`src/rtl/led_pkg.sv`:
```
// led_pkg: mode encoding, reset defaults and parameter legality check for led_blink_array.
package led_pkg;
  typedef enum logic [1:0] {MODE_OFF, MODE_ON, MODE_BLINK, MODE_FLASH} led_mode_t;
  localparam led_mode_t RST_MODE = MODE_BLINK;
  localparam logic RST_PHASE = 1'b1;
  function automatic bit params_ok(input int clk_hz, input int tick_hz, input int n_ch);
    return tick_hz > 0 && clk_hz % tick_hz == 0 && clk_hz / tick_hz >= 2 && n_ch >= 1 && n_ch <= 16;
  endfunction
endpackage

```
`src/rtl/led_blink_array_if.sv`:
```
// led_blink_array_if: channel configuration write and sync strobe bus.
interface led_blink_array_if #(parameter int HP_W = 16);
  logic cfg_we;
  logic [3:0] cfg_ch;
  logic [1:0] cfg_mode;
  logic [HP_W-1:0] cfg_half;
  logic sync_all;
  modport master(output cfg_we, cfg_ch, cfg_mode, cfg_half, sync_all);
  modport slave(input cfg_we, cfg_ch, cfg_mode, cfg_half, sync_all);
endinterface

```
`src/rtl/led_channel.sv`:
```
// led_channel: one LED with its own mode, half-period, tick counter and phase.
module led_channel
  import led_pkg::*;
#(
  parameter int HP_W = 16,
  parameter int RST_HALF = 1000
) (
  input logic clk,
  input logic rst,
  input logic tick,
  input logic wr,
  input logic sync,
  input led_mode_t mode_in,
  input logic [HP_W-1:0] half_in,
  output logic led
);
  led_mode_t mode, mode_n;
  logic [HP_W-1:0] half, half_n, cnt, cnt_n;
  logic phase, phase_n, run, last, restart, led_n;
  always_comb begin
    run = mode == MODE_BLINK || mode == MODE_FLASH;
    last = cnt == ((half == '0) ? '0 : half - 1'b1);
    restart = wr || sync || !run;
    mode_n = wr ? mode_in : mode;
    half_n = wr ? half_in : half;
    cnt_n = restart ? '0 : tick ? (last ? '0 : cnt + 1'b1) : cnt;
    phase_n = restart ? RST_PHASE : (tick && last) ? ~phase : phase;
    // LED is computed from the next state so a write or sync shows right after its edge
    led_n = (mode_n == MODE_ON) | (phase_n & ((mode_n == MODE_BLINK) | ((mode_n == MODE_FLASH) & (cnt_n == '0))));
  end
  always_ff @(posedge clk or posedge rst)
    if (rst) begin
      mode <= RST_MODE;
      half <= HP_W'(RST_HALF);
      cnt <= '0;
      phase <= RST_PHASE;
      led <= 1'b1;
    end else begin
      mode <= mode_n;
      half <= half_n;
      cnt <= cnt_n;
      phase <= phase_n;
      led <= led_n;
    end
endmodule

```
`src/rtl/led_blink_array.sv`:
```
// led_blink_array: shared prescaler driving N_CH independently configured LED channels.
module led_blink_array
  import led_pkg::*;
#(
  parameter int CLK_HZ = 50_000_000,
  parameter int TICK_HZ = 1000,
  parameter int N_CH = 4,
  parameter int HP_W = 16,
  parameter int RST_HALF = 1000
) (
  input logic CLOCK_50,
  input logic RESET,
  led_blink_array_if.slave cfg,
  output logic [N_CH-1:0] LEDG,
  output logic tick
);
  localparam int DIV = CLK_HZ / TICK_HZ;
  localparam int PW = $clog2(DIV);
  if (!params_ok(CLK_HZ, TICK_HZ, N_CH)) begin : g_bad_params
    $error("led_blink_array: CLK_HZ must be a multiple of TICK_HZ, DIV >= 2, N_CH in 1..16");
  end
  logic [PW-1:0] pre;
  assign tick = pre == PW'(DIV - 1);
  always_ff @(posedge CLOCK_50 or posedge RESET)
    if (RESET) pre <= '0;
    else pre <= tick ? '0 : pre + 1'b1;
  for (genvar c = 0; c < N_CH; c++) begin : g_ch
    led_channel #(.HP_W(HP_W), .RST_HALF(RST_HALF)) u_ch (
      .clk(CLOCK_50),
      .rst(RESET),
      .tick(tick),
      .wr(cfg.cfg_we && cfg.cfg_ch == 4'(c)),
      .sync(cfg.sync_all),
      .mode_in(led_mode_t'(cfg.cfg_mode)),
      .half_in(cfg.cfg_half),
      .led(LEDG[c])
    );
  end
endmodule

```
`src/flat_wrapper.sv`:
```
// flat-port wrapper written by rule: the top's interface ports become plain ports
module led_blink_array_flat import led_pkg::*;
#(
  parameter int CLK_HZ = 50_000_000,
  parameter int TICK_HZ = 1000,
  parameter int N_CH = 4,
  parameter int HP_W = 16,
  parameter int RST_HALF = 1000
)
  (CLOCK_50, RESET, LEDG, tick, cfg_cfg_we, cfg_cfg_ch, cfg_cfg_mode, cfg_cfg_half, cfg_sync_all);
  led_blink_array_if #(.HP_W(HP_W)) cfg_i ();
  input logic CLOCK_50;
  input logic RESET;
  output logic [N_CH-1:0] LEDG;
  output logic tick;
  input wire logic [$bits(cfg_i.cfg_we)-1:0] cfg_cfg_we;
  input wire logic [$bits(cfg_i.cfg_ch)-1:0] cfg_cfg_ch;
  input wire logic [$bits(cfg_i.cfg_mode)-1:0] cfg_cfg_mode;
  input wire logic [$bits(cfg_i.cfg_half)-1:0] cfg_cfg_half;
  input wire logic [$bits(cfg_i.sync_all)-1:0] cfg_sync_all;
  assign cfg_i.cfg_we = cfg_cfg_we;
  assign cfg_i.cfg_ch = cfg_cfg_ch;
  assign cfg_i.cfg_mode = cfg_cfg_mode;
  assign cfg_i.cfg_half = cfg_cfg_half;
  assign cfg_i.sync_all = cfg_sync_all;
  led_blink_array #(.CLK_HZ(CLK_HZ), .TICK_HZ(TICK_HZ), .N_CH(N_CH), .HP_W(HP_W), .RST_HALF(RST_HALF)) u_core (.CLOCK_50(CLOCK_50), .RESET(RESET), .cfg(cfg_i), .LEDG(LEDG), .tick(tick));
endmodule
```
`config.mk`:
```
export PLATFORM = asap7
export DESIGN_NAME = led_blink_array_flat
export DESIGN_NICKNAME = d
export VERILOG_FILES = /design/src/rtl/led_pkg.sv /design/src/rtl/led_blink_array_if.sv /design/src/rtl/led_channel.sv /design/src/rtl/led_blink_array.sv /design/src/flat_wrapper.sv
export SDC_FILE = /design/constraint.sdc
export NUM_CORES = 1
export LEC_CHECK = 0
export CELL_PAD_IN_SITES_DETAIL_PLACEMENT = 1
export CELL_PAD_IN_SITES_GLOBAL_PLACEMENT = 1
export CORE_MARGIN = 1
export CORE_UTILIZATION = 40
export CORNER = TC
export CTS_CLUSTER_DIAMETER = 50
export CTS_CLUSTER_SIZE = 30
export DETAILED_ROUTE_END_ITERATION = 16
export DONT_BUFFER_PORTS = 1
export PLACE_DENSITY_LB_ADDON = 0.1
export SYNTH_ARGS = -nofsm -noshare
export SYNTH_HDL_FRONTEND = slang
export SYNTH_SLANG_ARGS = --single-unit
```
`constraint.sdc`:
```
# times in ps, capacitances in fF
create_clock -name CLOCK_50 -period 1900 [get_ports CLOCK_50]
set_input_delay 570 -clock CLOCK_50 [delete_from_list [all_inputs] [get_ports CLOCK_50]]
set_output_delay 570 -clock CLOCK_50 [all_outputs]
set_load 0.5 [all_outputs]
```
After elaboration in Yosys (flattened, before gate mapping)
Cells that the tools add are included.
{ "totals": {"elab_cells": 140, "inputBits": 26, "out_inout_bits": 5, "regBits": 160} }
{ "classes": {"eq_ne": 28, "n_mux": 29, "n_addsub": 9, "n_bitwise": 20, "reduce_logical": 33} }
{ "ops": {"columns": ["cell", "count"], "rows": [
  ["$mux 16", 17],
  ["$logic_not 16->1", 8],
  ["$add 16x1->16 const B", 5],
  ["$eq 16x16->1", 4],
  ["$sub 16x1->16 const B", 4],
  ["$eq 2x2->1 const B", 16],
  ["$eq 16x16->1 const B", 1],
  ["$logic_or 1x1->1", 12],
  ["$and 1x1->1", 8],
  ["$eq 2x1->1 const B", 4],
  ["$eq 4x2->1 const B", 2],
  ["$logic_and 1x1->1", 8],
  ["$mux 1", 8],
  ["$mux 2", 4],
  ["$or 1x1->1", 8],
  ["$eq 4x1->1 const B", 1],
  ["$logic_not 1->1", 4],
  ["$logic_not 4->1", 1],
  ["$not 1->1", 4]
]} }

Longest topological paths before layout
Gate-level depths: netlist (run 1).
{ "logic_depth": {"ltp_word": 11, "mapped_depth": 12} }

Cells and area by module
Synthesis (run 1) repeated with hierarchy kept, for this count alone.
{ "hier_totals": {"cells_unflattened": 1152, "hier_area_um2": 160.744} }
{ "by_module_without_submodules": {"columns": ["module", "instances", "cells_per_inst", "seq_area_each_um2", "area_per_inst_um2"], "rows": [
  ["led_channel", 4, 269, 13.647, 37.208],
  ["led_blink_array", 1, 76, 6.065, 11.912]
]} }

Least setup slack after synthesis (run 1)
OpenSTA, ideal clock, no wires.
{ "synth_timing": {"path_type": "register -> output", "from": "reg u_core.pre[0]", "to": "out tick", "path_slack_ps": 1051.8, "path_stages_with_launch": 7, "n_path_buf": 2, "arrival_time_ps": 278.2, "path_cell_list": "DFFASRHQNx1 -> OR4x1 -> OR5x1 -> BUFx3 -> OR2x2 -> BUFx2 -> INVx1"} }
{ "synth_between": {"elab_chain_cells": 1} }
{ "synth_rtl": {"columns": ["item", "line", "source"], "rows": [
  ["from (decl)", "led_blink_array.sv:22", "logic [PW-1:0] pre;"],
  ["from (signal assigned)", "led_blink_array.sv:26", "else pre <= tick ? '0 : pre + 1'b1;"],
  ["$eq 16x16->1", "led_blink_array.sv:23", "assign tick = pre == PW'(DIV - 1);"],
  ["to (decl)", "flat_wrapper.sv:15", "output logic tick;"]
]} }
No other way between the ends.

Worst setup path in the final report (run 1)
Same ends and word-level chain as after synthesis.

==> results list, run 1 <==
* Status: finished clean
- Via count of the first global-routing pass: 9869
* Worst Hold Class: register to register
- A synthesized cell averages 0.138 um2.
- Initial DRC count: roughly 360
- Wire length of the first global-routing pass: 5.44 mm
* Layout Cells excl Fill: between 1000 and 1500
- Per report_power, the combinational group accounts for 23.9% of the total.
- Flip-flop cell with the highest count after synthesis: DFFASRHQNx1_ASAP7_75t_R
- Crit-path slowest cell: OR5x1_ASAP7_75t_R
* RSZ-0062 raised after global routing: no
- Setup Skew: 6.46 ps
* Number of nets at the end of the flow: between 1000 and 1500
* Worst skew pair latency: between 90 and 100 ps
* Clock tree from TritonCTS: built
- Total leakage power: about 130 nW
* Hold_ws: roughly 64 ps
* Aggregate global routing overflow: 0
- The H-tree was split into 4 levels.
- The final hold violation count is 0.
* VDD IR max: approximately 0.56 mV
- 31 I/O pins were placed.
- Across all layers, the routed design uses approximately 11000 vias.
- Unique masters post-synth: 37
- Slew at the pin closest to its max-slew limit: about 270 ps
- Biggest cell delay along the critical path: just over 90 ps
- STA classifies the critical path startpoint as a register.
* Post-synthesis instance area: 161 um2
- From bottom edge to top edge, the die measures approximately 22 um.
- Post-cts resize count: 0
- Residual DRC count: 0
- Relative to the synthesized area, the layout overhead comes to 7.40%.
- Final Cell Area: 173 um2
* Average wire length per cell after detail routing: 2.46 um
- In this run the remaining antenna-violating nets after routing total 0.
- The critical path is of the register to output port type.
- Internal power comes to between 0.15 and 0.2 mW.
- Across every metal layer, demand over resource in global routing totals 9.00%.
- The share of the Yosys chip area taken by registers is a little under two fifths.
* Clock transition at the registers of the reported paths: around 18 ps
- Counting flops and latches in the post-synthesis netlist gives 160.
* Setup crit end kind: output port
* Placeable Area: 400 um2
- Clock tree synthesis inserted a total of 17 buffers.
- Per report_power, the clock group accounts for 36.1% of the total.
* Relative contribution of sequential cells to total power: around 40%
* Postcts setup bufs: 0
- Number of clock sinks: 160
* Maximum Capacitance Violations: 0
* M3 wire length: 1.73 mm
* HPWL after detailed placement: 2.55 mm
- Number of warning messages in the yosys log: 1
* Maximum number of buffers from clock root to sink: 2
* Root Buffer Master: BUFx4_ASAP7_75t_R
- Routability-driven placement finished with a final weighted congestion of around 0.56.
* # rows: 74
* Effective utilization at floorplan: 40.3%
- The number of hold buffers added after CTS was 0.
- Setup violations remaining at the end of the flow were counted as 0.
- After filler insertion, the fill cell instance count of the layout stands at around 2500.
- Headroom to the max-slew limit came out at 15.6%.
- Share of synthesized flip-flops with an asynchronous set or reset: 100%
- Final critical-path required period: approximately 1000 ps
- In this run the power spent charging and discharging nets is around 0.091 mW.
* Length of routed M4 wiring: approximately 210 um
- The first detailed-routing pass took 6 iterations.
* M2 layer wirelength in the final routing: ~1.5 mm
- Leading cell types in the layout, fill and taps excluded: DFFASRHQNx1_ASAP7_75t_R, TIEHIx1_ASAP7_75t_R, NAND2x1_ASAP7_75t_R
- The final critical path takes up 53.9% of the cycle.
- DP Cell Count: 1400
- Post-Route WL: roughly 3.5 mm
- Chip width: ~22 um
* Overall die area: slightly below 500 um2
* Maximum number of pins on one net before global-route repair: ~130
* Critical path data required time: approximately 1300 ps
- Worst path cell trace: OR4x1, OR5x1, OR2x2, INVx1
* Antenna diode count: 0
- In this run the worst path has a maximum fanout of 18.
- After detailed placement, the total cell area comes to approximately 170 um2.
- Arrival time reported for the critical path endpoint: between 400 and 500 ps
- Highest attainable clock frequency: about 980 MHz
- Dividing the detail-routed via count by the number of cells gives 7.58.
* Number of I/O port buffers: 0
- Share of post-route cells with drive strength above 1: between 20% and 30%
- Counting every instance in the synthesized netlist gives 1169.
- Count of final max-slew check failures: 0
- Dividing total power by cell area gives a power density of 1490 nW/um2.
* Switching power as a share of total power: around 35%
- Setup total negative slack on the finished layout was measured at 0 ps.
[cell type report]
type / instances / area, um2 / area share, %
Multi-Input combinational cell: 842 / 90.9 / 52.5
Tie cell: 160 / 7.00 / 4.04
Clock inverter: 14 / 2.51 / 1.45
Timing Repair Buffer: 3 / 0.379 / 0.219
Sequential cell: 160 / 60.7 / 35.0
Inverter: 87 / 3.85 / 2.22
Clock buffer: 18 / 3.57 / 2.06
Tap cell: 148 / 4.32 / 2.49
[power by group through the flow]
stage / Combinational (mW) / Clock (mW) / Sequential, mW
floorplan: 0.0614 / 0 / 0.100
global route: 0.0650 / 0.0981 / 0.104
finish: 0.0616 / 0.0930 / 0.103
global placement: 0.0611 / 0 / 0.105
detailed placement: 0.0617 / 0 / 0.105
CTS: 0.0619 / 0.0947 / 0.103
[through the flow]
step | power, mW | util, % | worst slack, ps
after CTS | 0.260 | 43.3 | 870
after floorplan | 0.161 | - | 661
after detailed placement | 0.166 | 41.7 | 923
final | 0.258 | 43.3 | 877
after global placement | 0.166 | 41.7 | 930
after global routing | 0.267 | 43.3 | 853
[per-layer routing]
metal | up-vias | track usage (%) | share of wire, %
M3 | 332 | 17.4 | 49
M5 | 2 | 2.22 | 2.5
M7 | - | 0 | 0
M4 | 59 | 3.07 | 5.9
M2 | 6360 | 21.5 | 42
M1 | 4107 | - | -
M6 | 0 | 0 | 0
[logic make-up (layout without fill, tap and decap cells)]
kind of cell,after synthesis,in the layout,synth area share (%)
AO/OA/AOI/OAI,212,212,14.8
XOR/XNOR,105,105,10.5
buffers and inverters,166,122,5.99
flip-flops,160,160,37.6
other,1,160,0.0271
AND/OR/NAND/NOR,525,525,31.1
[critical path, delay by kind of cell, from the launching register on]
family	cells	cell delay, ps
and+or+nand+nor	3	221
DFF	1	78
buffers and inverters	1	53
[cell usage after synthesis (11+ instances only)]
| master | instances | area [um2] |
|---|---|---|
| OR2x2_ASAP7_75t_R | 33 | 2.89 |
| NAND3x1_ASAP7_75t_R | 13 | 2.08 |
| AOI21x1_ASAP7_75t_R | 15 | 1.75 |
| OA21x2_ASAP7_75t_R | 74 | 7.55 |
| AND2x2_ASAP7_75t_R | 60 | 5.25 |
| AO21x1_ASAP7_75t_R | 45 | 3.94 |
| OA211x2_ASAP7_75t_R | 11 | 1.28 |
| OR4x1_ASAP7_75t_R | 33 | 3.37 |
| INVx1_ASAP7_75t_R | 87 | 3.81 |
| XNOR2x2_ASAP7_75t_R | 63 | 10.1 |
| AND4x1_ASAP7_75t_R | 31 | 3.16 |
| OR5x1_ASAP7_75t_R | 19 | 2.22 |
| OR3x1_ASAP7_75t_R | 76 | 6.65 |
| DFFASRHQNx1_ASAP7_75t_R | 160 | 60.7 |
| BUFx2_ASAP7_75t_R | 77 | 5.61 |
| AND3x1_ASAP7_75t_R | 81 | 7.09 |
| NOR3x1_ASAP7_75t_R | 14 | 2.25 |
| XOR2x2_ASAP7_75t_R | 41 | 6.58 |
| NOR2x1_ASAP7_75t_R | 36 | 3.15 |
| NAND2x1_ASAP7_75t_R | 103 | 9.01 |
| AND5x1_ASAP7_75t_R | 26 | 3.03 |
| OAI21x1_ASAP7_75t_R | 37 | 4.32 |
[sequential cells by signal, indices dropped and copies added, names as in the netlist]
name and flops:
u_core.g_ch.u_ch.cnt 64, u_core.g_ch.u_ch.half 64, u_core.pre 16, u_core.g_ch.u_ch.led 4, u_core.g_ch.u_ch.phase 4, u_core.g_ch.u_ch.mode 8
[final timing paths]
kind | slack, ps | startpoint | cells past startpoint | endpoint
hold reg to reg | 64 | u_core.pre[0]$_DFF_PP0_ | 0 | u_core.pre[0]$_DFF_PP0_
hold / removal | 64 | u_core.pre[0]$_DFF_PP0_ | 0 | u_core.pre[0]$_DFF_PP0_
min in group asynchronous | 466 | RESET | 1 | u_core.g_ch[0].u_ch.cnt[4]$_DFF_PP0_
max in group asynchronous | 1228 | RESET | 2 | u_core.g_ch[3].u_ch.led$_DFF_PP1_
setup reg to reg | 1308 | u_core.pre[0]$_DFF_PP0_ | 9 | u_core.g_ch[3].u_ch.led$_DFF_PP1_
setup / recovery | 877 | u_core.pre[0]$_DFF_PP0_ | 4 | tick
(Power assumes the default switching activity.)
==> inputs of run 2 (changes only) <==
--- a/config.mk
+++ b/config.mk
@@ -5,6 +5,7 @@
 export SDC_FILE = /design/constraint.sdc
 export NUM_CORES = 1
 export LEC_CHECK = 0
+export ABC_AREA = 1
 export CELL_PAD_IN_SITES_DETAIL_PLACEMENT = 1
 export CELL_PAD_IN_SITES_GLOBAL_PLACEMENT = 1
 export CORE_MARGIN = 1
==> constraint.sdc (replaced) <==
# times in ps, capacitances in fF
create_clock -name CLOCK_50 -period 1070 [get_ports CLOCK_50]
set_input_delay 321 -clock CLOCK_50 [delete_from_list [all_inputs] [get_ports CLOCK_50]]
set_output_delay 321 -clock CLOCK_50 [all_outputs]
set_load 0.5 [all_outputs]
==> run 2 against run 1 <==
  * Sequential power is 87% higher
  * Routed wire length is 29% higher
  * Area after synthesis is 25% higher
  * Cell area is 26% higher
  * Worst hold slack worse by 8.2 ps
  * Clock power is 130% higher
  * Global-route usage is 0.59 points higher
  * Cell count is 34% higher
  * Sequential share of layout area is 7.3 points lower
==> results list, run 2 <==
- For this block, the routed nets add up to approximately 4.6 mm of wire.
- The clock period could shrink to about 640 ps.
- The run finished with clean final reports.
- The total overflow left after global routing is 0.
- In the final layout, the share of cells above drive strength 1 is about 17%.
- Measured against its own limit, the worst slew margin works out to between 30% and 40%.
- Unique masters post-synth: 37
* DP Cell Count: 1890
* Root Buffer Master: BUFx8_ASAP7_75t_R
* Hold_ws: ~56 ps
- Sequential cells burn roughly 29% of the power.
- The die covers 600 um2.
* Effective utilization at floorplan: between 40% and 50%
- GRT M2 Usage: a little under a quarter
- Largest registers: u_core.g_ch.u_ch.cnt (64), u_core.g_ch.u_ch.half (64), u_core.pre (16)
* Critical Setup Path Class: primary input to register
- The setup check on the worst reg-to-reg path leaves a slack of approximately 520 ps.
- Initial DRC count: 252
* R2R cell count: 16
- Maximum number of pins on one net before global-route repair: a little over 90
- Placer Congestion: between 0.5 and 0.6
* Number of placed I/O pins: 31
- Synthesis inferred 160 register bits.
- Total leakage power: roughly 150 nW
- Clock tree synthesis found a total of 160 sinks.
- Register area share after synthesis: ~30%
* Final-report setup violation count: 0
- Data arrives at the worst endpoint at 703 ps.
- After synthesis, the largest area contributor takes up 30.0% of total cell area.
- Leading post-synthesis cells by instance count: NOR2x1_ASAP7_75t_R, NAND2x1_ASAP7_75t_R, INVx1_ASAP7_75t_R, DFFASRHQNx1_ASAP7_75t_R, AO21x1_ASAP7_75t_R
* Number of antenna-violating nets in the routed design: 0
- VDD sags by at most around 1.2 mV.
* Largest area contributor in the netlist: DFFASRHQNx1_ASAP7_75t_R
- Fill cells in the final layout number about 3300.
* Synthesized netlist cell count: 1614
- Post-synthesis instance area: 202 um2
* H-tree levels: 4
- Element type at the critical path start: primary input
* Area contributors post-synth: DFFASRHQNx1_ASAP7_75t_R, NOR2x1_ASAP7_75t_R, NAND2x1_ASAP7_75t_R, XOR2x2_ASAP7_75t_R, OAI21x1_ASAP7_75t_R
- Max-cap violations in this run came to 0.
- Post-cts hold buffer count: 0
* Total global routing track utilization: about a tenth
* CTS Buf Count: 17
* Syn avg cell area: between 0.1 and 0.15 um2
* Logic pwr share: between 30% and 40%
- Cells fill approximately 44% of the core in the end.
- Slew at the pin closest to its max-slew limit: about 210 ps
- After clock tree synthesis, the repair step resized 0 gates.
- In the synthesized netlist the dominant register cell turns out to be DFFASRHQNx1_ASAP7_75t_R.
- Setup Total Neg Slack: 0 ps
* # rows: between 80 and 90
- Compared with the post-synthesis result, the final layout area differs by 8.28%.
* Mean number of vias per cell: 7.04
- At the later pin of the worst-skew pair, clock insertion delay measures around 87 ps.
* Clock power share: between 30% and 40%
- The floorplan step defined a core boundary enclosing between 400 and 500 um2.
* Via count: between 10000 and 15000
* Most common cell after layout, fill and taps aside: NOR2x1_ASAP7_75t_R
* Residual DRC count: 0
- The final-report max-slew violation count came to 0.
* Number of warning messages in the yosys log: 1
- HPWL after detailed placement: 3.64 mm
- Start point of the critical path: cfg_cfg_ch[3]
- Clock transition at the registers of the reported paths: between 15 and 20 ps
* Setup Skew: ~13 ps
* Endpoint of the most critical register-to-register path: u_core.g_ch[3].u_ch.led$_DFF_PP1_
* Switching power as a share of total power: between 40% and 50%
- Number of cells on the worst hold path: 0
- Chip width: between 20 and 25 um
* Postcts setup bufs: 0
- Number of I/O port buffers: 0
- Setup repair after global routing left no endpoint under its margin.
- Worst Hold Class: register to register
- Highest attainable clock frequency: 1560 MHz
- Hold violation count in the final report: 0
* Layout Cells excl Fill: a little under 2000
- M2 is the most crowded layer.
- Setup crit end kind: register
- Power density cells: approximately 3000 nW/um2
- In the finished design, the share of the clock period the worst path needs comes to roughly three fifths.
* Top-count cell post-synth: NOR2x1_ASAP7_75t_R
- Along the worst path, the maximum fanout reaches 36.
- Wire length of the first global-routing pass: 7.01 mm
- For this run, the post-layout net count is 1771.
- The worst register-to-register path begins at u_core.g_ch[3].u_ch.half[0]$_DFFE_PP0P_.
- M4 track utilization from global routing: ~2.6%
* Critical path data required time: 1130 ps
- Leading cell types in the layout, fill and taps excluded: NOR2x1_ASAP7_75t_R, NAND2x1_ASAP7_75t_R, INVx1_ASAP7_75t_R
* Endpoint of the worst setup timing path: u_core.g_ch[2].u_ch.led$_DFF_PP1_
* Power spent charging and discharging nets: roughly 0.28 mW
- TritonCTS built the clock tree.
- The repair_antennas step left the layout with diodes totalling 0.
* Average wire length per cell after detail routing: ~2.4 um
- Via count of the first global-routing pass: 12600
* M3 routing resource usage after global routing: around a fifth
- After synthesis, the share of flip-flops with an asynchronous set or reset is between 90% and 100%.
- The die is roughly 24 um tall.
- The clock passes through at most 2 buffers.
- The internal portion of the total power is about 0.38 mW.
- For this run, the detailed router's first-pass iteration total came to 4.
-- run 2: worst min path at each step --
stage	start	to	slack, ps
2_1_floorplan	u_core.pre[0]$_DFF_PP0_	u_core.pre[0]$_DFF_PP0_	51
3_3_place_gp	u_core.pre[0]$_DFF_PP0_	u_core.pre[0]$_DFF_PP0_	53
3_5_place_dp	u_core.pre[0]$_DFF_PP0_	u_core.pre[0]$_DFF_PP0_	53
4_1_cts	u_core.pre[0]$_DFF_PP0_	u_core.pre[0]$_DFF_PP0_	56
5_1_grt	u_core.pre[0]$_DFF_PP0_	u_core.pre[0]$_DFF_PP0_	56
6_report	u_core.pre[0]$_DFF_PP0_	u_core.pre[0]$_DFF_PP0_	56
-- run 2: worst max-delay path: stages --
cell and delay (ps):
INVx1_ASAP7_75t_R 7, AND3x1_ASAP7_75t_R 35, AND3x1_ASAP7_75t_R 30, BUFx3_ASAP7_75t_R 51, NOR2x1_ASAP7_75t_R 29, AND2x2_ASAP7_75t_R 35
INVx1_ASAP7_75t_R 25, AOI21x1_ASAP7_75t_R 51, NAND2x1_ASAP7_75t_R 40, NAND2x1_ASAP7_75t_R 15, NOR2x1_ASAP7_75t_R 15, AOI21x1_ASAP7_75t_R 11
OAI21x1_ASAP7_75t_R 13
-- run 2: logic make-up after synthesis --
logic type             synth area share (%)
AND/OR/NAND/NOR                        38.9
AO/OA/AOI/OAI                          16.5
buffers and inverters                  6.60
flip-flops                             30.0
XOR/XNOR                               7.94
other                                0.0216
-- run 2: per-stage QoR --
stage               power, mW  instance area, um2  setup slack (ps)
floorplan               0.432                 209              80.3
global placement        0.449                 210               358
detailed placement      0.450                 210               348
CTS                     0.666                 219               437
global route            0.686                 219               419
finish                  0.660                 219               428
-- run 2: cell type report --
| class | instances | area (um2) | share of cell area (%) |
|---|---|---|---|
| Clock buffer | 17 | 5.31 | 2.42 |
| Clock inverter | 15 | 3.66 | 1.67 |
| Inverter | 195 | 8.72 | 3.98 |
| Multi-Input combinational cell | 1204 | 128 | 58.5 |
| Sequential cell | 160 | 60.7 | 27.7 |
| Tap cell | 164 | 4.78 | 2.18 |
| Tie cell | 160 | 7.00 | 3.20 |
| Timing Repair Buffer | 7 | 0.671 | 0.306 |
-- run 2: metal layers --
layer | part of all wire (%) | vias up | wire length [um]
M1 | - | 5203 | -
M2 | 44 | 7877 | 2000
M3 | 48 | 408 | 2200
M4 | 6.3 | 38 | 286
M5 | 1.4 | 0 | 66
M6 | 0 | 0 | 0
M7 | 0 | - | 0
-- run 2: power by group through the flow --
stage | clock, mW | combinational, mW | sequential [mW]
2_1_floorplan | 0 | 0.247 | 0.185
3_3_place_gp | 0 | 0.253 | 0.196
3_5_place_dp | 0 | 0.255 | 0.196
4_1_cts | 0.217 | 0.256 | 0.193
5_1_grt | 0.224 | 0.268 | 0.195
6_report | 0.213 | 0.254 | 0.193
==> inputs of run 3 (changes only) <==
==> constraint.sdc (replaced) <==
# times in ps, capacitances in fF
create_clock -name CLOCK_50 -period 520 [get_ports CLOCK_50]
set_input_delay 156 -clock CLOCK_50 [delete_from_list [all_inputs] [get_ports CLOCK_50]]
set_output_delay 156 -clock CLOCK_50 [all_outputs]
set_load 0.5 [all_outputs]
==> run 3 against run 2 <==
  * Utilization grew 0.63 points
  * Clock-buffer cell count grew 2
  * First-iteration DRC count shrank 21%
  * Clock power grew 110%
  * Worst hold slack gained 0.39 ps
  * Global-route usage grew 0.11 points
  * Sequential share of layout area shrank 0.39 points
  * Clock skew shrank 5.2 ps
  * Critical path depth grew 4
  * Cell area grew 1.4%
  * Sequential power grew 97%
  * Largest power group unchanged
==> results list, run 3 (synthesized netlist as in run 2, its figures left out) <==
* Status: finished clean
- Leading cell types in the layout, fill and taps excluded: NOR2x1_ASAP7_75t_R, NAND2x1_ASAP7_75t_R, INVx1_ASAP7_75t_R
- Hold_ws: ~56 ps
- The analysis attributes to cell leakage a power of 156 nW.
- Dividing the detail-routed via count by the number of cells gives just under 7.
* Power spent charging and discharging nets: between 0.5 and 0.6 mW
* Worst skew pair latency: roughly 84 ps
* Final-report setup violation count: 0
- Number of I/O port buffers: 0
* Critical path data required time: 592 ps
- Maximum number of buffers from clock root to sink: 2
- Switching power as a share of total power: between 40% and 50%
* Relative contribution of sequential cells to total power: between 20 and 30%
- Number of placed I/O pins: 31
* CTS Buf Count: 17
* Placer Congestion: roughly 0.57
- Number of antenna-violating nets in the routed design: 0
- In this run the power density over the cells is between 6000 and 7000 nW/um2.
* Maximum number of pins on one net before global-route repair: 71
* Average wire length per cell after detail routing: ~2.3 um
- Once the floorplan was initialized, standard cells occupied approximately 41% of the core.
* Via count of the first global-routing pass: about 13000
* Setup crit end kind: register
* Chip width: roughly 24 um
- The root buffer cell chosen for the clock tree is BUFx8_ASAP7_75t_R.
- Residual DRC count: 0
- Die outline height: between 20 and 25 um
- After the first detailed-routing iteration, the DRC count stood at around 200.
- Timing analysis after detailed placement gives a worst setup slack of between 10 and 15 ps.
- Highest attainable clock frequency: about 2000 MHz
- Largest registers: u_core.g_ch.u_ch.cnt (64), u_core.g_ch.u_ch.half (64), u_core.pre (16)
- Fraction of the cycle the final worst path needs: roughly 95%
- Clock power share: between 30% and 40%
- Final critical-path required period: approximately 490 ps
- Critical path peak fanout: 11
- Internal Pwr Total: between 0.8 and 0.9 mW
* Antenna diode count: 0
- TritonCTS built the clock tree.
- Arrival time reported for the critical path endpoint: between 500 and 600 ps
- The floorplan step defined a die boundary enclosing 600 um2.
- The routed design has around 4.6 mm of wire.
- Fin worst setup slack: about 26 ps
- Detailed routing placed a total of approximately 2.3 mm of wire on M3.
* Aggregate global routing overflow: 0
- The final-report max-slew violation count is 0.
- Most common cell after layout, fill and taps aside: NOR2x1_ASAP7_75t_R
- In this run the top signal layer used is M5.
- After clock tree synthesis, the clock-pin slew on the worst setup and hold paths is ~14 ps.
- M2 layer wirelength in the final routing: 2.03 mm
* Wire length of the first global-routing pass: just over 7 mm
* Total global routing track utilization: between 9 and 10%
- In this run the core area contains slightly above 80 standard-cell rows.
- After routing, the total negative slack on setup checks comes to 0 ps.
* Via count: about 14000
- The H-tree was split into 4 levels.
* Post-cts resize count: 0
* Critical Setup Path Class: register to register
- Once detailed placement completed, the half-perimeter wirelength came to between 3 and 4 mm.
* Worst Hold Class: register to register
- The first detailed-routing pass took 4 iterations.
- VDD IR max: 2.03 mV
- The number of cells on the worst reg-to-reg path is 17.
* Element type at the critical path start: register
* Worst-case register-to-register setup slack: about 26 ps
- Placeable Area: 496 um2
* Remaining max-slew budget at the tightest pin: between 20% and 30%
* Number of clock sinks: between 150 and 200
* Length of routed M4 wiring: about 240 um
- Number of cells on the worst hold path: 0
- Number of nets at the end of the flow: between 1500 and 2000
- Across the run, the number of max-cap violations was 0.
- Setup Skew: 7.76 ps
* Logic pwr share: 40.6%
* Hold violation count in the final report: 0
- At the pin with the least slew margin, the transition time is 243 ps.
- Share of post-route cells with drive strength above 1: 19.3%
* Area grow syn2layout: 9.83%
- Setup repair after global routing left no endpoint under its margin.
==> run 3: through the flow <==
stage	cell area, um2	instances	util [%]	total power, mW
after global routing	222	1969	44.8	1.43
after global placement	213	1919	42.9	0.938
final	222	1969	44.8	1.38
after detailed placement	213	1919	42.9	0.942
after floorplan	209	1773	-	0.888
after CTS	220	1951	44.4	1.39
==> run 3: layer usage <==
metal,vias to the layer above,global-route usage (%)
M1,5297,-
M2,7897,23.6
M3,354,19.5
M4,42,2.17
M5,0,1.96
M6,0,0
M7,-,0
==> run 3: cell type report <==
class	count	area [um2]
repair buffers	54	5.19
flip-flops and latches	160	60.7
clock inverters	13	1.88
clock buffers	19	5.69
inverters	195	8.73
multi-input cells	1204	128
tie cells	160	7.00
fillers	3232	274
well taps	164	4.78
==> run 3: path summary, 6_finish.rpt <==
path	from	endpoint
max	u_core.g_ch[3].u_ch.half[0]$_DFFE_PP0P_	u_core.g_ch[3].u_ch.led$_DFF_PP1_
min	u_core.pre[0]$_DFF_PP0_	u_core.pre[0]$_DFF_PP0_
max reg2reg	u_core.g_ch[3].u_ch.half[0]$_DFFE_PP0P_	u_core.g_ch[3].u_ch.led$_DFF_PP1_
min reg2reg	u_core.pre[0]$_DFF_PP0_	u_core.pre[0]$_DFF_PP0_
max in group asynchronous	RESET	u_core.g_ch[1].u_ch.half[11]$_DFFE_PP0P_
min in group asynchronous	RESET	u_core.g_ch[2].u_ch.cnt[1]$_DFF_PP0_
==> run 3: timing repair <==
| item | in CTS | in global routing |
|---|---|---|
| setup buffers | 0 | 18 |
| setup endpoints to repair | 0 | 3 |
| hold buffers | 0 | 0 |
==> run 3: critical path, cell delays in order, from the launching register on <==
cell                     delay [ps]
DFFASRHQNx1_ASAP7_75t_R          80
NAND2x2_ASAP7_75t_R              34
NOR2x2_ASAP7_75t_R               39
NAND2x2_ASAP7_75t_R              29
NOR2x2_ASAP7_75t_R               36
INVx3_ASAP7_75t_R                34
OAI21x1_ASAP7_75t_R              26
INVx1_ASAP7_75t_R                16
AOI21x1_ASAP7_75t_R              12
NAND2x1_ASAP7_75t_R              24
NOR3x1_ASAP7_75t_R               28
NAND2x2_ASAP7_75t_R              30
BUFx6f_ASAP7_75t_R               25
OAI21x1_ASAP7_75t_R              11
NAND2x1_ASAP7_75t_R              15
NOR2x1_ASAP7_75t_R               15
AOI21x1_ASAP7_75t_R              15
OAI21x1_ASAP7_75t_R              11
==> run 3: power by group through the flow <==
stage | clock network, mW | logic (mW) | registers [mW]
finish | 0.439 | 0.559 | 0.380
global route | 0.458 | 0.589 | 0.384
CTS | 0.447 | 0.558 | 0.381
detailed placement | 0 | 0.556 | 0.386
global placement | 0 | 0.552 | 0.386
floorplan | 0 | 0.509 | 0.379
